`src/rtl/data_mem_arbiter.sv`:
```
// data_mem_arbiter
//   Shares the single-port data memory between the pipeline MEM stage and the
//   debug memory-dump engine. The pipeline always wins the port; the dump
//   sequencer only reads in cycles the pipeline leaves free, and hands each
//   word to the UART-side debug unit over a valid/ready handshake.
//
// Ports
//   i_clock, i_reset          clock (rising edge), asynchronous active-low reset
//   i_pipe_mem_read/_write    pipeline request strobes for this cycle
//   i_pipe_addr/_wdata/_wmask pipeline word address, aligned data, byte enables
//   o_pipe_rdata              memory read data back to the pipeline
//   i_dump_start/_count       start pulse and number of words (sampled at start)
//   o_dump_data/_valid        dumped word and its valid flag
//   i_dump_ready              consumer accepts o_dump_data
//   o_dump_busy/_done         dump in progress / one-cycle completion pulse
//   o_mem_*                   memory port (enable, byte write enables, addr, data)
//   i_mem_rdata               synchronous-read data, one cycle after the address
module data_mem_arbiter #(
  parameter int NB_DATA = 32,
  parameter int NB_ADDR = 10,
  parameter int NB_MASK = 4
) (
  input  logic               i_clock,
  input  logic               i_reset,
  input  logic               i_pipe_mem_read,
  input  logic               i_pipe_mem_write,
  input  logic [NB_ADDR-1:0] i_pipe_addr,
  input  logic [NB_DATA-1:0] i_pipe_wdata,
  input  logic [NB_MASK-1:0] i_pipe_wmask,
  output logic [NB_DATA-1:0] o_pipe_rdata,
  input  logic               i_dump_start,
  input  logic [NB_ADDR:0]   i_dump_count,
  output logic [NB_DATA-1:0] o_dump_data,
  output logic               o_dump_valid,
  input  logic               i_dump_ready,
  output logic               o_dump_busy,
  output logic               o_dump_done,
  output logic               o_mem_en,
  output logic [NB_MASK-1:0] o_mem_we,
  output logic [NB_ADDR-1:0] o_mem_addr,
  output logic [NB_DATA-1:0] o_mem_wdata,
  input  logic [NB_DATA-1:0] i_mem_rdata
);

  typedef enum logic [2:0] {
    S_IDLE,
    S_RD,
    S_WAIT,
    S_HOLD,
    S_DONE
  } state_t;

  localparam logic [NB_ADDR:0]   CNT_ONE  = {{NB_ADDR{1'b0}}, 1'b1};
  localparam logic [NB_ADDR-1:0] ADDR_ONE = {{(NB_ADDR-1){1'b0}}, 1'b1};

  state_t               state_q;
  logic [NB_ADDR-1:0]   addr_q;
  logic [NB_ADDR:0]     count_q;
  logic [NB_DATA-1:0]   data_q;
  logic                 valid_q;
  logic                 busy_q;
  logic                 done_q;

  logic                 pipe_req_d;
  logic                 last_word_d;

  assign pipe_req_d = i_pipe_mem_read | i_pipe_mem_write;

  // The count is one bit wider than the address so that a full-memory dump
  // (count = 2^NB_ADDR) ends at the top address without wrapping.
  assign last_word_d = ({1'b0, addr_q} == (count_q - CNT_ONE));

  assign o_pipe_rdata = i_mem_rdata;
  assign o_dump_data  = data_q;
  assign o_dump_valid = valid_q;
  assign o_dump_busy  = busy_q;
  assign o_dump_done  = done_q;

  // Memory port mux: the pipeline owns the port whenever it asks for it; the
  // dump only reads, and only from the RD state.
  always_comb begin
    o_mem_en    = 1'b0;
    o_mem_we    = '0;
    o_mem_addr  = '0;
    o_mem_wdata = '0;
    if (pipe_req_d) begin
      o_mem_en    = 1'b1;
      o_mem_addr  = i_pipe_addr;
      o_mem_wdata = i_pipe_wdata;
      o_mem_we    = i_pipe_mem_write ? i_pipe_wmask : '0;
    end else if (state_q == S_RD) begin
      o_mem_en    = 1'b1;
      o_mem_addr  = addr_q;
    end
  end

  always_ff @(posedge i_clock or negedge i_reset) begin
    if (!i_reset) begin
      state_q <= S_IDLE;
      addr_q  <= '0;
      count_q <= '0;
      data_q  <= '0;
      valid_q <= 1'b0;
      busy_q  <= 1'b0;
      done_q  <= 1'b0;
    end else begin
      done_q <= 1'b0;
      case (state_q)
        S_IDLE: begin
          if (i_dump_start) begin
            count_q <= i_dump_count;
            addr_q  <= '0;
            busy_q  <= 1'b1;
            if (i_dump_count == '0) begin
              state_q <= S_DONE;
              done_q  <= 1'b1;
            end else begin
              state_q <= S_RD;
            end
          end
        end
        S_RD: begin
          // A pipeline request steals the port; retry the same address.
          if (!pipe_req_d) begin
            state_q <= S_WAIT;
          end
        end
        S_WAIT: begin
          // Read data belongs to last cycle's dump address, so capture it
          // even if the pipeline is using the port now.
          data_q  <= i_mem_rdata;
          valid_q <= 1'b1;
          state_q <= S_HOLD;
        end
        S_HOLD: begin
          if (i_dump_ready) begin
            valid_q <= 1'b0;
            if (last_word_d) begin
              state_q <= S_DONE;
              done_q  <= 1'b1;
            end else begin
              addr_q  <= addr_q + ADDR_ONE;
              state_q <= S_RD;
            end
          end
        end
        S_DONE: begin
          busy_q  <= 1'b0;
          state_q <= S_IDLE;
        end
        default: begin
          valid_q <= 1'b0;
          busy_q  <= 1'b0;
          state_q <= S_IDLE;
        end
      endcase
    end
  end

endmodule

```
`config.mk`:
```
export PLATFORM = asap7
export DESIGN_NAME = data_mem_arbiter
export DESIGN_NICKNAME = d
export VERILOG_FILES = /design/src/rtl/data_mem_arbiter.sv
export SDC_FILE = /design/constraint.sdc
export NUM_CORES = 1
export LEC_CHECK = 0
export BUFFER_PORTS_ARGS = -buffer_cell BUFx2_ASAP7_75t_R
export CORE_MARGIN = 1
export CORE_UTILIZATION = 43
export CORNER = TC
export DETAILED_ROUTE_END_ITERATION = 10
export PLACE_DENSITY = 0.85
export REMOVE_ABC_BUFFERS = 1
export SETUP_SLACK_MARGIN = 40.0
export SYNTH_ARGS = -nofsm -noshare
export SYNTH_HDL_FRONTEND = slang
export SYNTH_SLANG_ARGS = --single-unit
```
`constraint.sdc`:
```
# times in ps, capacitances in fF
create_clock -name i_clock -period 351 [get_ports i_clock]
set_clock_uncertainty 10 [all_clocks]
set_input_delay 17.55 -clock i_clock [delete_from_list [all_inputs] [get_ports i_clock]]
set_output_delay 17.55 -clock i_clock [all_outputs]
set_load 2 [all_outputs]
```
`asap7_excerpts/config.mk`:
```
# From asap7/config.mk (excerpt)
# A value set with ?= is a default, which the design's own settings replace.
export DONT_USE_CELLS          = *x1p*_ASAP7* *xp*_ASAP7*
export DONT_USE_CELLS          += SDF* ICG*
export MIN_ROUTING_LAYER       ?= M2
export MIN_CLK_ROUTING_LAYER   ?= M4
export MAX_ROUTING_LAYER       ?= M7
```
`asap7_excerpts/tech.lef`:
```
# From asap7/lef/asap7_tech_1x_201209.lef (excerpt)
LAYER M2
  TYPE ROUTING ;
  DIRECTION HORIZONTAL ;
  WIDTH 0.018 ;
  PITCH 0.045 0.036 ;
END M2
LAYER M3
  TYPE ROUTING ;
  DIRECTION VERTICAL ;
  PITCH 0.036 ;
  WIDTH 0.018 ;
END M3
LAYER M4
  TYPE ROUTING ;
  DIRECTION HORIZONTAL ;
  PITCH 0.048 ;
  WIDTH 0.024 ;
END M4
LAYER M5
  TYPE ROUTING ;
  DIRECTION VERTICAL ;
  PITCH 0.048 ;
  WIDTH 0.024 ;
END M5
LAYER M6
  TYPE ROUTING ;
  DIRECTION HORIZONTAL ;
  PITCH 0.064 ;
  WIDTH 0.032 ;
END M6
LAYER M7
  TYPE ROUTING ;
  DIRECTION VERTICAL ;
  PITCH 0.064 ;
  WIDTH 0.032 ;
  TYPE ROUTING ;
  DIRECTION VERTICAL ;
END M7
# From asap7/lef/asap7sc7p5t_28_R_1x_220121a.lef (excerpt)
SITE asap7sc7p5t
  CLASS CORE ;
  SIZE 0.054 BY 0.270 ;
END asap7sc7p5t
```
`asap7_excerpts/setRC.tcl`:
```
# From asap7/setRC.tcl (excerpt)
# kohm/um and fF/um, for estimates until the routed wires are extracted.
set_layer_rc -layer M2 -resistance 4.62311E-02 -capacitance 1.84542E-01
set_layer_rc -layer M3 -resistance 3.63251E-02 -capacitance 1.53955E-01
set_layer_rc -layer M4 -resistance 2.03083E-02 -capacitance 1.89434E-01
set_layer_rc -layer M5 -resistance 1.93005E-02 -capacitance 1.71593E-01
set_layer_rc -layer M6 -resistance 1.18619E-02 -capacitance 1.76146E-01
set_layer_rc -layer M7 -resistance 1.25311E-02 -capacitance 1.47030E-01
set_wire_rc -signal -resistance 3.23151E-02 -capacitance 1.73323E-01
set_wire_rc -clock -resistance 5.13971E-02 -capacitance 1.44549E-01
```
`asap7_excerpts/cells.lib`:
```
/* An excerpt, not the whole library; the values are those that the flow read. It holds, for a
   selection of cell families, the type with the most total area after synthesis of run 1. Some
   cells of the worst setup path after synthesis of run 1 are included. Some of that path's arcs
   have their delay table, in full. Where several tables fit an arc's edges, the slowest sets its
   delay; tables that set no delay on this path are left out. Further tables are examples, with
   their first few index points only. All files have the units and conditions of the first.
   Everything else is left out. */
/* asap7/lib/NLDM/asap7sc7p5t_AO_RVT_TT_nldm_211120.lib.gz */
library (asap7sc7p5t_AO_RVT_TT_nldm_211120) {
  delay_model : table_lookup;
  capacitive_load_unit (1,ff);
  leakage_power_unit : "1pW";
  time_unit : "1ps";
  voltage_unit : "1V";
  nom_temperature : 25;
  nom_voltage : 0.7;
  operating_conditions (PVT_0P7V_25C) {
    process : 1;
    temperature : 25;
    voltage : 0.7;
  }
  power_lut_template (power_template_7x7_x1) {
    variable_1 : input_transition_time;
    variable_2 : total_output_net_capacitance;
  }
  cell (AO21x1_ASAP7_75t_R) {
    area : 0.08748;
    leakage_power () {
      value : 121.333;
    }
    pin (Y) {
      direction : output;
      function : "(A1 * A2) + (B)";
      max_capacitance : 46.08;
      internal_power () {
        related_pin : "B";
        when : "(!A1 * !A2)";
        rise_power (power_template_7x7_x1) {
          index_1 ("5, 10");
          index_2 ("0.72, 1.44");
          values ( \
            "0.101072, 0.105126", \
            "0.096912, 0.100737" \
          );
        }
      }
    }
    pin (A1) {
      direction : input;
      capacitance : 0.556025;
    }
    pin (A2) {
      direction : input;
      capacitance : 0.57002;
    }
    pin (B) {
      direction : input;
      capacitance : 0.570737;
    }
  }
}
/* asap7/lib/NLDM/asap7sc7p5t_SEQ_RVT_TT_nldm_220123.lib */
library (asap7sc7p5t_SEQ_RVT_TT_nldm_220123) {
  power_lut_template (passive_power_template_7x1) {
    variable_1 : input_transition_time;
  }
  cell (DFFASRHQNx1_ASAP7_75t_R) {
    area : 0.37908;
    leakage_power () {
      value : 288.555;
    }
    pin (QN) {
      direction : output;
      function : "IQN";
      max_capacitance : 46.08;
    }
    pin (CLK) {
      direction : input;
      capacitance : 0.462899;
      internal_power () {
        when : "(!D * !RESETN * !SETN * !QN)";
        rise_power (passive_power_template_7x1) {
          index_1 ("5, 10, 20");
          values ( \
            "0.267014, 0.264108, 0.259228" \
          );
        }
      }
    }
    pin (D) {
      direction : input;
      capacitance : 0.561679;
    }
    pin (RESETN) {
      direction : input;
      capacitance : 0.73979;
    }
    pin (SETN) {
      direction : input;
      capacitance : 1.07945;
    }
    ff (IQN,IQNN) {
      clear : "!SETN";
      clocked_on : "CLK";
      next_state : "!D";
      preset : "!RESETN";
    }
  }
}
/* asap7/lib/NLDM/asap7sc7p5t_SIMPLE_RVT_TT_nldm_211120.lib.gz */
library (asap7sc7p5t_SIMPLE_RVT_TT_nldm_211120) {
  lu_table_template (delay_template_7x7_x1) {
    variable_1 : input_net_transition;
    variable_2 : total_output_net_capacitance;
  }
  cell (AND4x1_ASAP7_75t_R) {
    area : 0.10206;
    pin (Y) {
      direction : output;
      function : "(A * B * C * D)";
      max_capacitance : 46.08;
      timing () {
        related_pin : "A";
        timing_sense : positive_unate;
        timing_type : combinational;
        cell_fall (delay_template_7x7_x1) {
          index_1 ("5, 10, 20, 40, 80, 160, 320");
          index_2 ("0.72, 1.44, 2.88, 5.76, 11.52, 23.04, 46.08");
          values ( \
            "14.0248, 16.6808, 21.5421, 30.9538, 49.6513, 86.9643, 161.563", \
            "15.8828, 18.5594, 23.438, 32.8381, 51.5241, 88.8373, 163.44", \
            "19.2464, 21.9244, 26.8142, 36.2193, 54.9126, 92.2369, 166.827", \
            "23.9069, 26.7609, 31.7755, 41.256, 59.9244, 97.2911, 171.897", \
            "30.2835, 33.293, 38.4223, 47.998, 66.8123, 104.035, 178.616", \
            "38.323, 41.6614, 47.0789, 56.7233, 75.4265, 112.893, 187.542", \
            "48.457, 52.3113, 58.2418, 68.2766, 86.9692, 124.333, 199.146" \
          );
        }
      }
    }
    pin (A) {
      direction : input;
      capacitance : 0.59462;
    }
    pin (B) {
      direction : input;
      capacitance : 0.552521;
    }
    pin (C) {
      direction : input;
      capacitance : 0.549304;
    }
    pin (D) {
      direction : input;
      capacitance : 0.567779;
    }
  }
  cell (NAND3x1_ASAP7_75t_R) {
    area : 0.16038;
    pin (Y) {
      direction : output;
      function : "(!A) + (!B) + (!C)";
      max_capacitance : 46.08;
      timing () {
        related_pin : "C";
        timing_sense : negative_unate;
        timing_type : combinational;
        cell_rise (delay_template_7x7_x1) {
          index_1 ("5, 10, 20, 40, 80, 160, 320");
          index_2 ("0.72, 1.44, 2.88, 5.76, 11.52, 23.04, 46.08");
          values ( \
            "14.3308, 17.3499, 23.2327, 34.827, 57.7719, 103.452, 194.66", \
            "15.9856, 19.0814, 24.9986, 36.5961, 59.5413, 105.156, 196.358", \
            "19.6811, 22.6392, 28.6298, 40.2917, 63.1723, 108.762, 199.952", \
            "26.6235, 30.1082, 36.1532, 47.869, 70.7125, 116.105, 207.285", \
            "36.7988, 41.532, 49.5741, 63.0494, 86.2338, 131.619, 222.094", \
            "51.4997, 57.6009, 69.02, 86.9376, 115.85, 161.586, 252.405", \
            "73.8388, 82.1923, 96.8506, 121.216, 160.537, 220.187, 313.753" \
          );
        }
      }
    }
    pin (A) {
      direction : input;
      capacitance : 1.29358;
    }
    pin (B) {
      direction : input;
      capacitance : 1.26033;
    }
    pin (C) {
      direction : input;
      capacitance : 1.208;
    }
  }
  cell (NOR2x1_ASAP7_75t_R) {
    area : 0.08748;
    leakage_power () {
      value : 82.0628;
    }
    pin (Y) {
      direction : output;
      function : "(!A * !B)";
      max_capacitance : 46.08;
    }
    pin (A) {
      direction : input;
      capacitance : 1.00136;
    }
    pin (B) {
      direction : input;
      capacitance : 1.01718;
    }
  }
  cell (XNOR2x2_ASAP7_75t_R) {
    area : 0.16038;
    pin (Y) {
      direction : output;
      function : "(A * B) + (!A * !B)";
      max_capacitance : 92.16;
      timing () {
        related_pin : "A";
        timing_sense : negative_unate;
        timing_type : combinational;
        when : "!B";
        cell_fall (delay_template_7x7_x1) {
          index_1 ("5, 10, 20, 40, 80, 160, 320");
          index_2 ("1.44, 2.88, 5.76, 11.52, 23.04, 46.08, 92.16");
          values ( \
            "33.7579, 37.3899, 43.3129, 53.5728, 72.7378, 110.312, 185.249", \
            "35.4331, 39.0641, 44.9863, 55.2455, 74.4097, 111.992, 186.924", \
            "38.5392, 42.1549, 48.0828, 58.3498, 77.499, 115.112, 190.009", \
            "43.2003, 46.8208, 52.7563, 63.0091, 82.1655, 119.729, 194.633", \
            "49.7252, 53.332, 59.2533, 69.5114, 88.6644, 126.248, 201.152", \
            "58.8622, 62.4794, 68.371, 78.6378, 97.7908, 135.354, 210.265", \
            "71.2935, 74.9309, 80.8722, 91.1712, 110.349, 147.915, 223.079" \
          );
        }
      }
    }
    pin (A) {
      direction : input;
      capacitance : 0.972655;
    }
    pin (B) {
      direction : input;
      capacitance : 0.940348;
    }
  }
}
```
Word-level counts from Yosys, hierarchy flattened
Index checks and enable logic that the tools add are counted.

storage, ports and cells
  flip-flop bits (word level) = 59
  input port bits = 95
  output and inout port bits = 114
  word-level logic and storage cells = 57

operators by class
  add/sub/neg operators = 2
  eq/ne operators = 9
  mux-type cells = 26
  bitwise gates (word level) = 3
  reductions and logical operators = 10

operators with widths
  cell                                                 count
  2-to-1 mux 10 bit                                    5
  2-to-1 mux 32 bit                                    1
  case mux 10 bit (2 select lines)                     1
  2-to-1 mux 3 bit                                     5
  case mux 3 bit (4 select lines)                      1
  == test 10 x 11 -> 1 bit                             1
  zero test 11 bit                                     1
  subtractor 11 x 1 -> 11 bit (second input constant)  1
  adder 10 x 1 -> 10 bit (second input constant)       1
  2-to-1 mux 1 bit                                     8
  2-to-1 mux 4 bit                                     2
  inequality test 2 bit (second input constant)        4
  == test 3 x 2 -> 1 bit (second input constant)       2
  AND reduction 2 bit                                  3
  OR reduction 3 bit                                   2
  case mux 1 bit (2 select lines)                      2
  AND reduction 4 bit                                  1
  == test 3 x 1 -> 1 bit (second input constant)       1
  == test 3 bit (second input constant)                1
  zero test 3 bit                                      1
  case mux 1 bit (3 select lines)                      1
  AND reduction 3 bit                                  1
  NOT 1 bit                                            2
  nonzero test 2 bit                                   1
  OR 1 bit                                             1

Longest topological paths before layout
Gate-level depths: netlist of run 1.

  depth after elaboration = 5
  depth in mapped cells = 8

Worst setup path before layout of run 1
No wires, ideal clock.

  kind = flip-flop to flip-flop
  start = reg count_q[3]
  end = reg addr_q[9]
  setup time = 28.0 ps
  arrival time = 310.4 ps
  data required time = 313.0 ps
  path slack = 2.6 ps
  stages on the path, launching flop included = 8
  period minus slack after synthesis = 348.4 ps
  path through = DFFASRHQNx1 AND5x2 AND3x1 XNOR2x2 AND4x1 AND5x1 OR5x1 NAND3x1

on the way
  longest elaborated chain between the ends = 4

RTL lines
  what                                    line  source
  start: declaration                      58    logic [NB_ADDR:0] count_q;
  start signal: assignment                111   count_q <= i_dump_count;
  subtractor 11 x 1 -> 11 bit             71    assign last_word_d = ({1'b0, addr_q} == (count_q - CNT_ONE));
  == test 10 x 11 -> 1 bit                71
  inequality test 2 bit (no source line)  --
  AND reduction 4 bit (no source line)    --
  end signal: assignment                  142   addr_q <= addr_q + ADDR_ONE;
  end: declaration                        57    logic [NB_ADDR-1:0] addr_q;

Every way passes these cells.
A chain may end at the register's enable or synchronous reset.

Worst setup path in the final report of run 1
  start = reg count_q[1]
  end = reg addr_q[3]

The elaborated chain is that of the path after synthesis.

The excerpt's cells in the synthesized netlist of run 1
cells by type
  cell type                      count  total area (um^2)
  DFFASRHQNx1                    59     22.366
  AO21x1                         65     5.686
  NOR2x1                         58     5.074
  XNOR2x2                        8      1.283
  AND4x1                         4      0.408
  NAND3x1                        2      0.321
  types not in the excerpt (31)  239    20.325
  total                          435    55.462

Cell delays on the worst setup path before layout of run 1
No wires, ideal clock.

launch
  kind = flip-flop to flip-flop
  launch clock arrival = 0.0 ps

arc by arc
  cell type    arc        edge in and out  slew at the input (ps)  fanout  output load (fF)  cell delay (ps)
  DFFASRHQNx1  CLK to QN  rise to rise     0.0                     4       3.45              66.0
  AND5x2       D to Y     rise to rise     44.0                    10      6.75              59.2
  AND3x1       C to Y     rise to rise     39.5                    1       0.97              30.2
  XNOR2x2      A to Y     rise to fall     15.9                    2       1.50              37.4
  AND4x1       A to Y     fall to fall     12.2                    1       0.49              15.8
  AND5x1       E to Y     fall to fall     7.2                     4       3.05              31.5
  OR5x1        D to Y     fall to fall     24.6                    1       1.15              51.4
  NAND3x1      C to Y     fall to rise     19.7                    1       0.56              18.9

at the end point
  arrival time = 310.4 ps
  data required time = 313.0 ps
  path slack = 2.6 ps

==> metrics.md, run 1 <==
| Metric | Value |
|---|---|
| Outcome | finished, violations left |
| Violated checks | negative setup slack |
| Core Region | 125 um^2 |
| Gp weighted congestion | just over 0.6 |
| Area Growth Syn to Fin | 52.7% |
| RSZ-0062 raised after global routing | true |
| Syn_area_per_cell | about 0.13 um^2 |
| Startpoint types | register |
| Largest buffer count on any clock path | 2 |
| Max Fclk | ~2.8 GHz |
| Required @ worst endpoint | ~390 ps |
| Leak pwr | about 0.064 uW |
| Initial drt markers | about 120 |
| Fin crit period | 351 ps |
| Fillcell total | roughly 540 |
| Final WS setup | -0.357 ps |
| Clock power frac | 0.114 |
| Maxcap violations | 0 |
| CTS tree | done |
| Die area | between 150 and 200 um^2 |
| Final core utilization | 0.678 |
| Min-Delay Path Class | in2reg |
| Tot GR Track Use | 0.109 |
| Nature of the critical path endpoint | register |
| Antenna viol nets, final | 0 |
| Wire per inst | between 1.5 and 2 um |
| Worst-skew pair later-pin latency | 64 ps |
| Final HPWL DP | ~1100 um |
| Complex-gate fraction of the synthesized area | 0.155 |
| Final net count | around 900 |
| Mapped Area | between 50 and 60 um^2 |
| Root Driver | BUFx4 |
| Ratio of cells with drive above 1 in the final layout | 0.585 |
| Seq/Total Area, Yosys | 0.403 |
| Drt via density | ~6.1 |
| Largest family of logic cells by synthesized area | simple AND/OR/NAND/NOR gates |
| Synth Register Bits | between 50 and 60 |
| Pre-Repair DR Iteration Count | 4 |
| Async S/R FF share, synth | 1.00 |
| Worst vdd ir | approximately 6300 uV |
| Post-synth top flop | DFFASRHQNx1 |
| YS warnings | 1 |
| Global-route wire length before repair | between 2000 and 3000 um |
| Clock transition at path regs | 24 ps |
| Die X | about 13 um |
| CTS H-tree depth | 3 |
| Pin count of the biggest net entering global routing | 65 |
| Worst Tran Pin Value | around 260 ps |
| Switching share of total power | 0.399 |
| Total gr overflow | 0 |
| Seq pwr share | 0.298 |
| # DRC | 0 |
| Setup violators final | 2 |
| Mapped Cells | between 400 and 500 |
| Total clock sinks | between 50 and 60 |
| Total CTS buffers | 9 |
| ANT cells | 0 |
| Pwr Density | ~15000 nW/um^2 |
| Pint | around 760 uW |
| Vias | 5462 |
| Comb pwr share | 0.588 |
| Adder-cell share of the synthesized area | 0 |
| Psw | roughly 500 uW |
| Worst slew margin | 0.173 |
| IO Pins | approximately 210 |
| Simple-Gate Fraction of Synth Area | 0.277 |
| Cell Rows | between 40 and 50 |
| Initial core utilization | 0.444 |
| Post-synth cell types | 37 |
| IO Port Bufs | 208 |
| Max Fanout on Critical Path | 6 |
| Arr. time, crit path | 387 ps |
| Final wirelength | approximately 1600 um |
| XOR/XNOR share of the synthesized area | 0.0465 |
| Setup CP Type | reg2reg |
| Final hold slack | around 4.4 ps |
| Die Y | between 10 and 15 um |
| Final hold vios | 0 |
| Vias in the first global route | approximately 5200 |
| Tcrit/Tclk final | 1.00 |
| Max Slew Vio Count | 0 |
==> final cells by class <==
cell class                      instances  area (um^2)  share of cell area
Clock inverter                          7        0.642             0.00758
Sequential cell                        59         22.4               0.264
Multi-Input combinational cell        267         26.6               0.314
Clock buffer                            9        0.919              0.0108
Tie cell                               59         2.58              0.0305
Timing Repair Buffer                  361         26.9               0.317
Inverter                               54         2.38              0.0281
Tap cell                               82         2.39              0.0282
==> logic make-up after synthesis <==
family                    Yosys count
buffers and inverters             108
and+or+nand+nor                   161
DFF                                59
AOI/OAI and AO/OA                  90
other                               1
xor gates and xnor gates           16
==> layer usage <==
layer	GRT usage	wire length, um
M2	0.230	560
M3	0.214	737
M4	0.0682	284
M5	0.0281	56
M6	0	0
M7	0	0
==> cell usage after synthesis (2+ instances only) <==
master	n	area (um^2)
AND5x1	2	0.233
NOR2x1	58	5.07
OAI21x1	2	0.233
BUFx2	50	3.65
BUFx3	2	0.175
OR4x1	9	0.919
NOR3x1	3	0.481
AO21x1	65	5.69
AO32x1	2	0.233
OR3x1	6	0.525
AND4x1	4	0.408
OA21x2	7	0.714
NAND3x1	2	0.321
AND5x2	2	0.583
AND2x2	52	4.55
OR2x2	6	0.525
OR5x1	2	0.233
XOR2x2	7	1.12
INVx1	54	2.36
AND4x2	2	0.233
AO32x2	3	0.394
AND3x1	7	0.612
AO21x2	3	0.306
NAND2x1	4	0.350
OA211x2	4	0.467
XNOR2x2	8	1.28
DFFASRHQNx1	59	22.4
==> sequential cells by signal (all words and copies together) (netlist names) <==
register and count:
addr_q 10, count_q 11, o_dump_valid 1, o_dump_busy 1, state_q 3, o_dump_data 32
o_dump_done 1
==> layout by cell type (no fill, tap or decap), drive strengths merged, types with 7 or more instances in the layout <==
cell type and count:
AND2 53, XNOR2 9, TIEHI 59, INV 61
DFFASRHQN 59, AO21 68, OA21 7, BUF 370
XOR2 7, AND3 7, NOR2 59, OR4 9
==> power groups by stage <==
stage / registers [uW] / clock network [uW] / logic, uW
after floorplan: 376 / 0 / 435
after global placement: 378 / 0 / 597
after detailed placement: 378 / 0 / 607
after CTS: 373 / 145 / 717
after global routing: 381 / 152 / 771
final: 377 / 144 / 743
==> stage by stage <==
step                power, uW  instances  area (um^2)  setup TNS, ps  setup slack (ps)
CTS                      1230        894         84.3              0              5.49
detailed placement        985        747         73.1          -2.54             -1.25
finish                   1260        898         84.7         -0.600            -0.357
floorplan                 811        439         53.8          -2555             -90.2
global placement          975        747         73.1              0              4.70
global route             1300        898         84.7          -8.53             -3.46
==> critical path, stage by stage, from the launching register on <==
cell         delay (ps)
DFFASRHQNx1          75
BUFx3                29
XNOR2x2              32
AND3x1               29
OA211x2              29
AND5x2               47
AO21x2               33
OR2x2                22
AO32x2               26
==> repair_timing <==
action	in CTS	in global routing
setup buffers	4	3
pin swaps	11	7
resized for setup	2	1
hold buffers	127	1
endpoints found under the hold margin	61	1
setup endpoints to repair	24	37
==> path summary, 6_finish.rpt <==
check | start | slack, ps | to | cells after the start
max | count_q[1]$_DFFE_PN0P_ | -0.4 | addr_q[3]$_DFFE_PN0P_ | 8
min | i_dump_start | 4 | state_q[0]$_DFFE_PN0P_ | 4
max reg2reg | count_q[1]$_DFFE_PN0P_ | -0.4 | addr_q[3]$_DFFE_PN0P_ | 8
min reg2reg | o_dump_valid$_DFFE_PN0P_ | 61 | o_dump_valid$_DFFE_PN0P_ | 2
max in group asynchronous | i_reset | 265 | count_q[5]$_DFFE_PN0P_ | 2
min in group asynchronous | i_reset | 7 | o_dump_data[23]$_DFFE_PN0P_ | 2
(Power assumes the default switching activity.)
==> run 2, diff against run 1 <==
- PLACE_DENSITY: 0.85 -> 0.77
==> run 2 against run 1 <==
  * The run ends with negative hold slack unresolved
  * Sequential share of layout area fell by 0.43 points
  * Register-to-register slack better by 6 ps
  * Clock-buffer cell count up 2
  * Power is 3.4% higher
  * Clock power increased by 8%
  * Sequential cell count did not move
  * Maximum frequency increased by 1.7%
  * First-iteration DRC count increased by 40%
  * Die area is the same
  * Via count down 0.86%
  * Utilization rose by 1.1 points
  * Global-route usage is essentially flat
  * Critical path type unchanged
==> metrics.md, run 2 (synthesis gave the netlist of run 1 again) <==
| Metric | Value |
|---|---|
| Outcome | finished, violations left |
| Violated checks | negative hold slack |
| Final hold vios | 16 |
| Gp weighted congestion | about 0.6 |
| ANT cells | 0 |
| Tcrit/Tclk final | 0.984 |
| Drt via density | roughly 6 |
| Pre-Repair DR Iteration Count | 4 |
| # DRC | 0 |
| Comb pwr share | 0.591 |
| Non-Filler Instances | 903 |
| Psw | 512 uW |
| Antenna viol nets, final | 0 |
| Root Driver | BUFx4 |
| Worst Tran Pin Value | about 260 ps |
| Max FFs per register | 32 |
| Final wirelength | roughly 1600 um |
| Worst-skew pair later-pin latency | ~63 ps |
| RSZ-0062 raised after global routing | true |
| Timing endpoint of the critical path | addr_q[3]$_DFFE_PN0P_ |
| Final net count | 911 |
| Worst r2r src | count_q[0]$_DFFE_PN0P_ |
| Total clock sinks | between 50 and 60 |
| Nature of the critical path endpoint | register |
| Initial core utilization | 0.444 |
| Worst-path cell chain | AND5x2 -> AND4x1 -> XNOR2x1 -> AND5x2 -> AO21x2 -> OR2x2 -> AO32x2 |
| TNS Setup | 0 ps |
| CP max-delay cell | DFFASRHQNx1 |
| Commonest cells after routing, fill and taps aside | 333 x BUFx2, 64 x AO21x1, 59 x DFFASRHQNx1, 59 x TIEHIx1, 54 x INVx1 |
| Final hold slack | -5.15 ps |
| Wire per inst | between 1.5 and 2 um |
| Die Y | approximately 13 um |
| M4 wire len | about 250 um |
| Cells after DPL | 750 |
| Most common cell on crit path | AND5x2 |
| CTS tree | done |
| R2R setup slack | 5 ps |
| Wl on M2 | 537 um |
| Core Region | ~120 um^2 |
| Pin count of the biggest net entering global routing | 65 |
| Ratio of cells with drive above 1 in the final layout | 0.598 |
| Min-Delay Path Class | in2async |
| Tot GR Track Use | 0.110 |
| RR Endpoint | addr_q[3]$_DFFE_PN0P_ |
| Pint | just under 800 uW |
| Vias in the first global route | 5410 |
| Area Growth Syn to Fin | 55.2% |
| Commonest non-fill, non-tap cell in the layout | BUFx2 |
| Fin crit period | 346 ps |
| Max Fanout on Critical Path | 7 |
| Max Slew Vio Count | 0 |
| R2R depth | 7 |
| Die area | 178 um^2 |
| Worst slew margin | 0.178 |
| Seq pwr share | 0.290 |
| Pwr Total | 1310 uW |
| Switching share of total power | 0.392 |
| Total CTS buffers | 9 |
| Largest buffer count on any clock path | 2 |
| Pwr Density | around 15000 nW/um^2 |
| Max Fclk | between 2 and 3 GHz |
| Required @ worst endpoint | 386 ps |
| Setup CP Type | reg2reg |
| Area of the multi-input gates | 27.1 um^2 |
| Cell Rows | a little over 40 |
| IO Pins | ~210 |
| Clock transition at path regs | about 22 ps |
| Startpoint types | register |
| Worst vdd ir | about 6700 uV |
| Max stage delay on crit path | between 60 and 70 ps |
| CP bufs+invs | 0 |
| Arr. time, crit path | between 300 and 400 ps |
| Crit path launch | count_q[0]$_DFFE_PN0P_ |
| IO Port Bufs | 208 |
| DR WL M3 | approximately 760 um |
| Final HPWL DP | 1090 um |
| Vias | 5415 |
| Maxcap violations | 0 |
| CTS H-tree depth | 3 |
| Global-route wire length before repair | 2550 um |
| Initial drt markers | 164 |
| Worst path top cell family by delay | simple AND/OR/NAND/NOR gates |
| Total gr overflow | 0 |
| CP Depth | 7 |
| Setup violators final | 0 |
| Clock power frac | 0.119 |
| Die X | approximately 13 um |
| Seq. cell area | about 22 um^2 |
| Leak pwr | 0.0660 uW |
| Fillcell total | approximately 530 |
==> run 2: cell types whose count changed in the layout (fill, tap and decap cells not counted), moves of 2 or more <==
cell    previous run  this run
NOR2x1            58        48
BUFx2            336       333
BUFx3             23        30
NOR2x2             1        11
INVx6              2         0
==> run 2: layer usage <==
metal,global-route usage,share of wire,up-vias
M1,-,-,2073
M2,0.221,0.33,2772
M3,0.216,0.47,483
M4,0.0640,0.16,87
M5,0.0404,0.047,0
M6,0,0,0
M7,0,0,-
==> run 2: final cells by class <==
cell class | instances | share of cell area
clock inverters | 5 | 0.00491
tie cells | 59 | 0.0300
multi-input cells | 267 | 0.315
flip-flops and latches | 59 | 0.260
clock buffers | 11 | 0.0151
inverters | 54 | 0.0274
repair buffers | 366 | 0.320
well taps | 82 | 0.0278
==> run 2: how the worst min path moves through the flow <==
stage	end	slack, ps	cells past startpoint
2_1_floorplan	addr_q[0]$_DFFE_PN0P_	-14	0
3_3_place_gp	count_q[10]$_DFFE_PN0P_	33	2
3_5_place_dp	count_q[7]$_DFFE_PN0P_	34	2
4_1_cts	o_dump_data[0]$_DFFE_PN0P_	0.4	1
5_1_grt	state_q[0]$_DFFE_PN0P_	0.3	4
6_report	o_dump_data[16]$_DFFE_PN0P_	-5	1
==> run 2: power groups by stage <==
stage	Sequential (uW)	Clock [uW]	Combinational [uW]
floorplan	376	0	435
global route	383	163	803
detailed placement	377	0	613
finish	379	156	773
CTS	370	157	721
global placement	375	0	606
==> run 2: what timing repair did <==
action / 4_1_cts / 5_1_grt
endpoints found under the hold margin: 48 / 0
pin swaps: 15 / 17
hold buffers: 125 / 0
setup buffers: 4 / 8
gates resized for setup: 1 / 16
setup endpoints to repair: 24 / 39
==> run 2: through the flow <==
stage / instance area, um^2 / worst slack (ps) / utilization
CTS: 84.5 / 2.27 / 0.677
global placement: 73.3 / 7.92 / 0.587
floorplan: 53.8 / -90.2 / -
detailed placement: 73.3 / 3.76 / 0.587
global route: 86.1 / -0.592 / 0.689
finish: 86.1 / 5.48 / 0.689
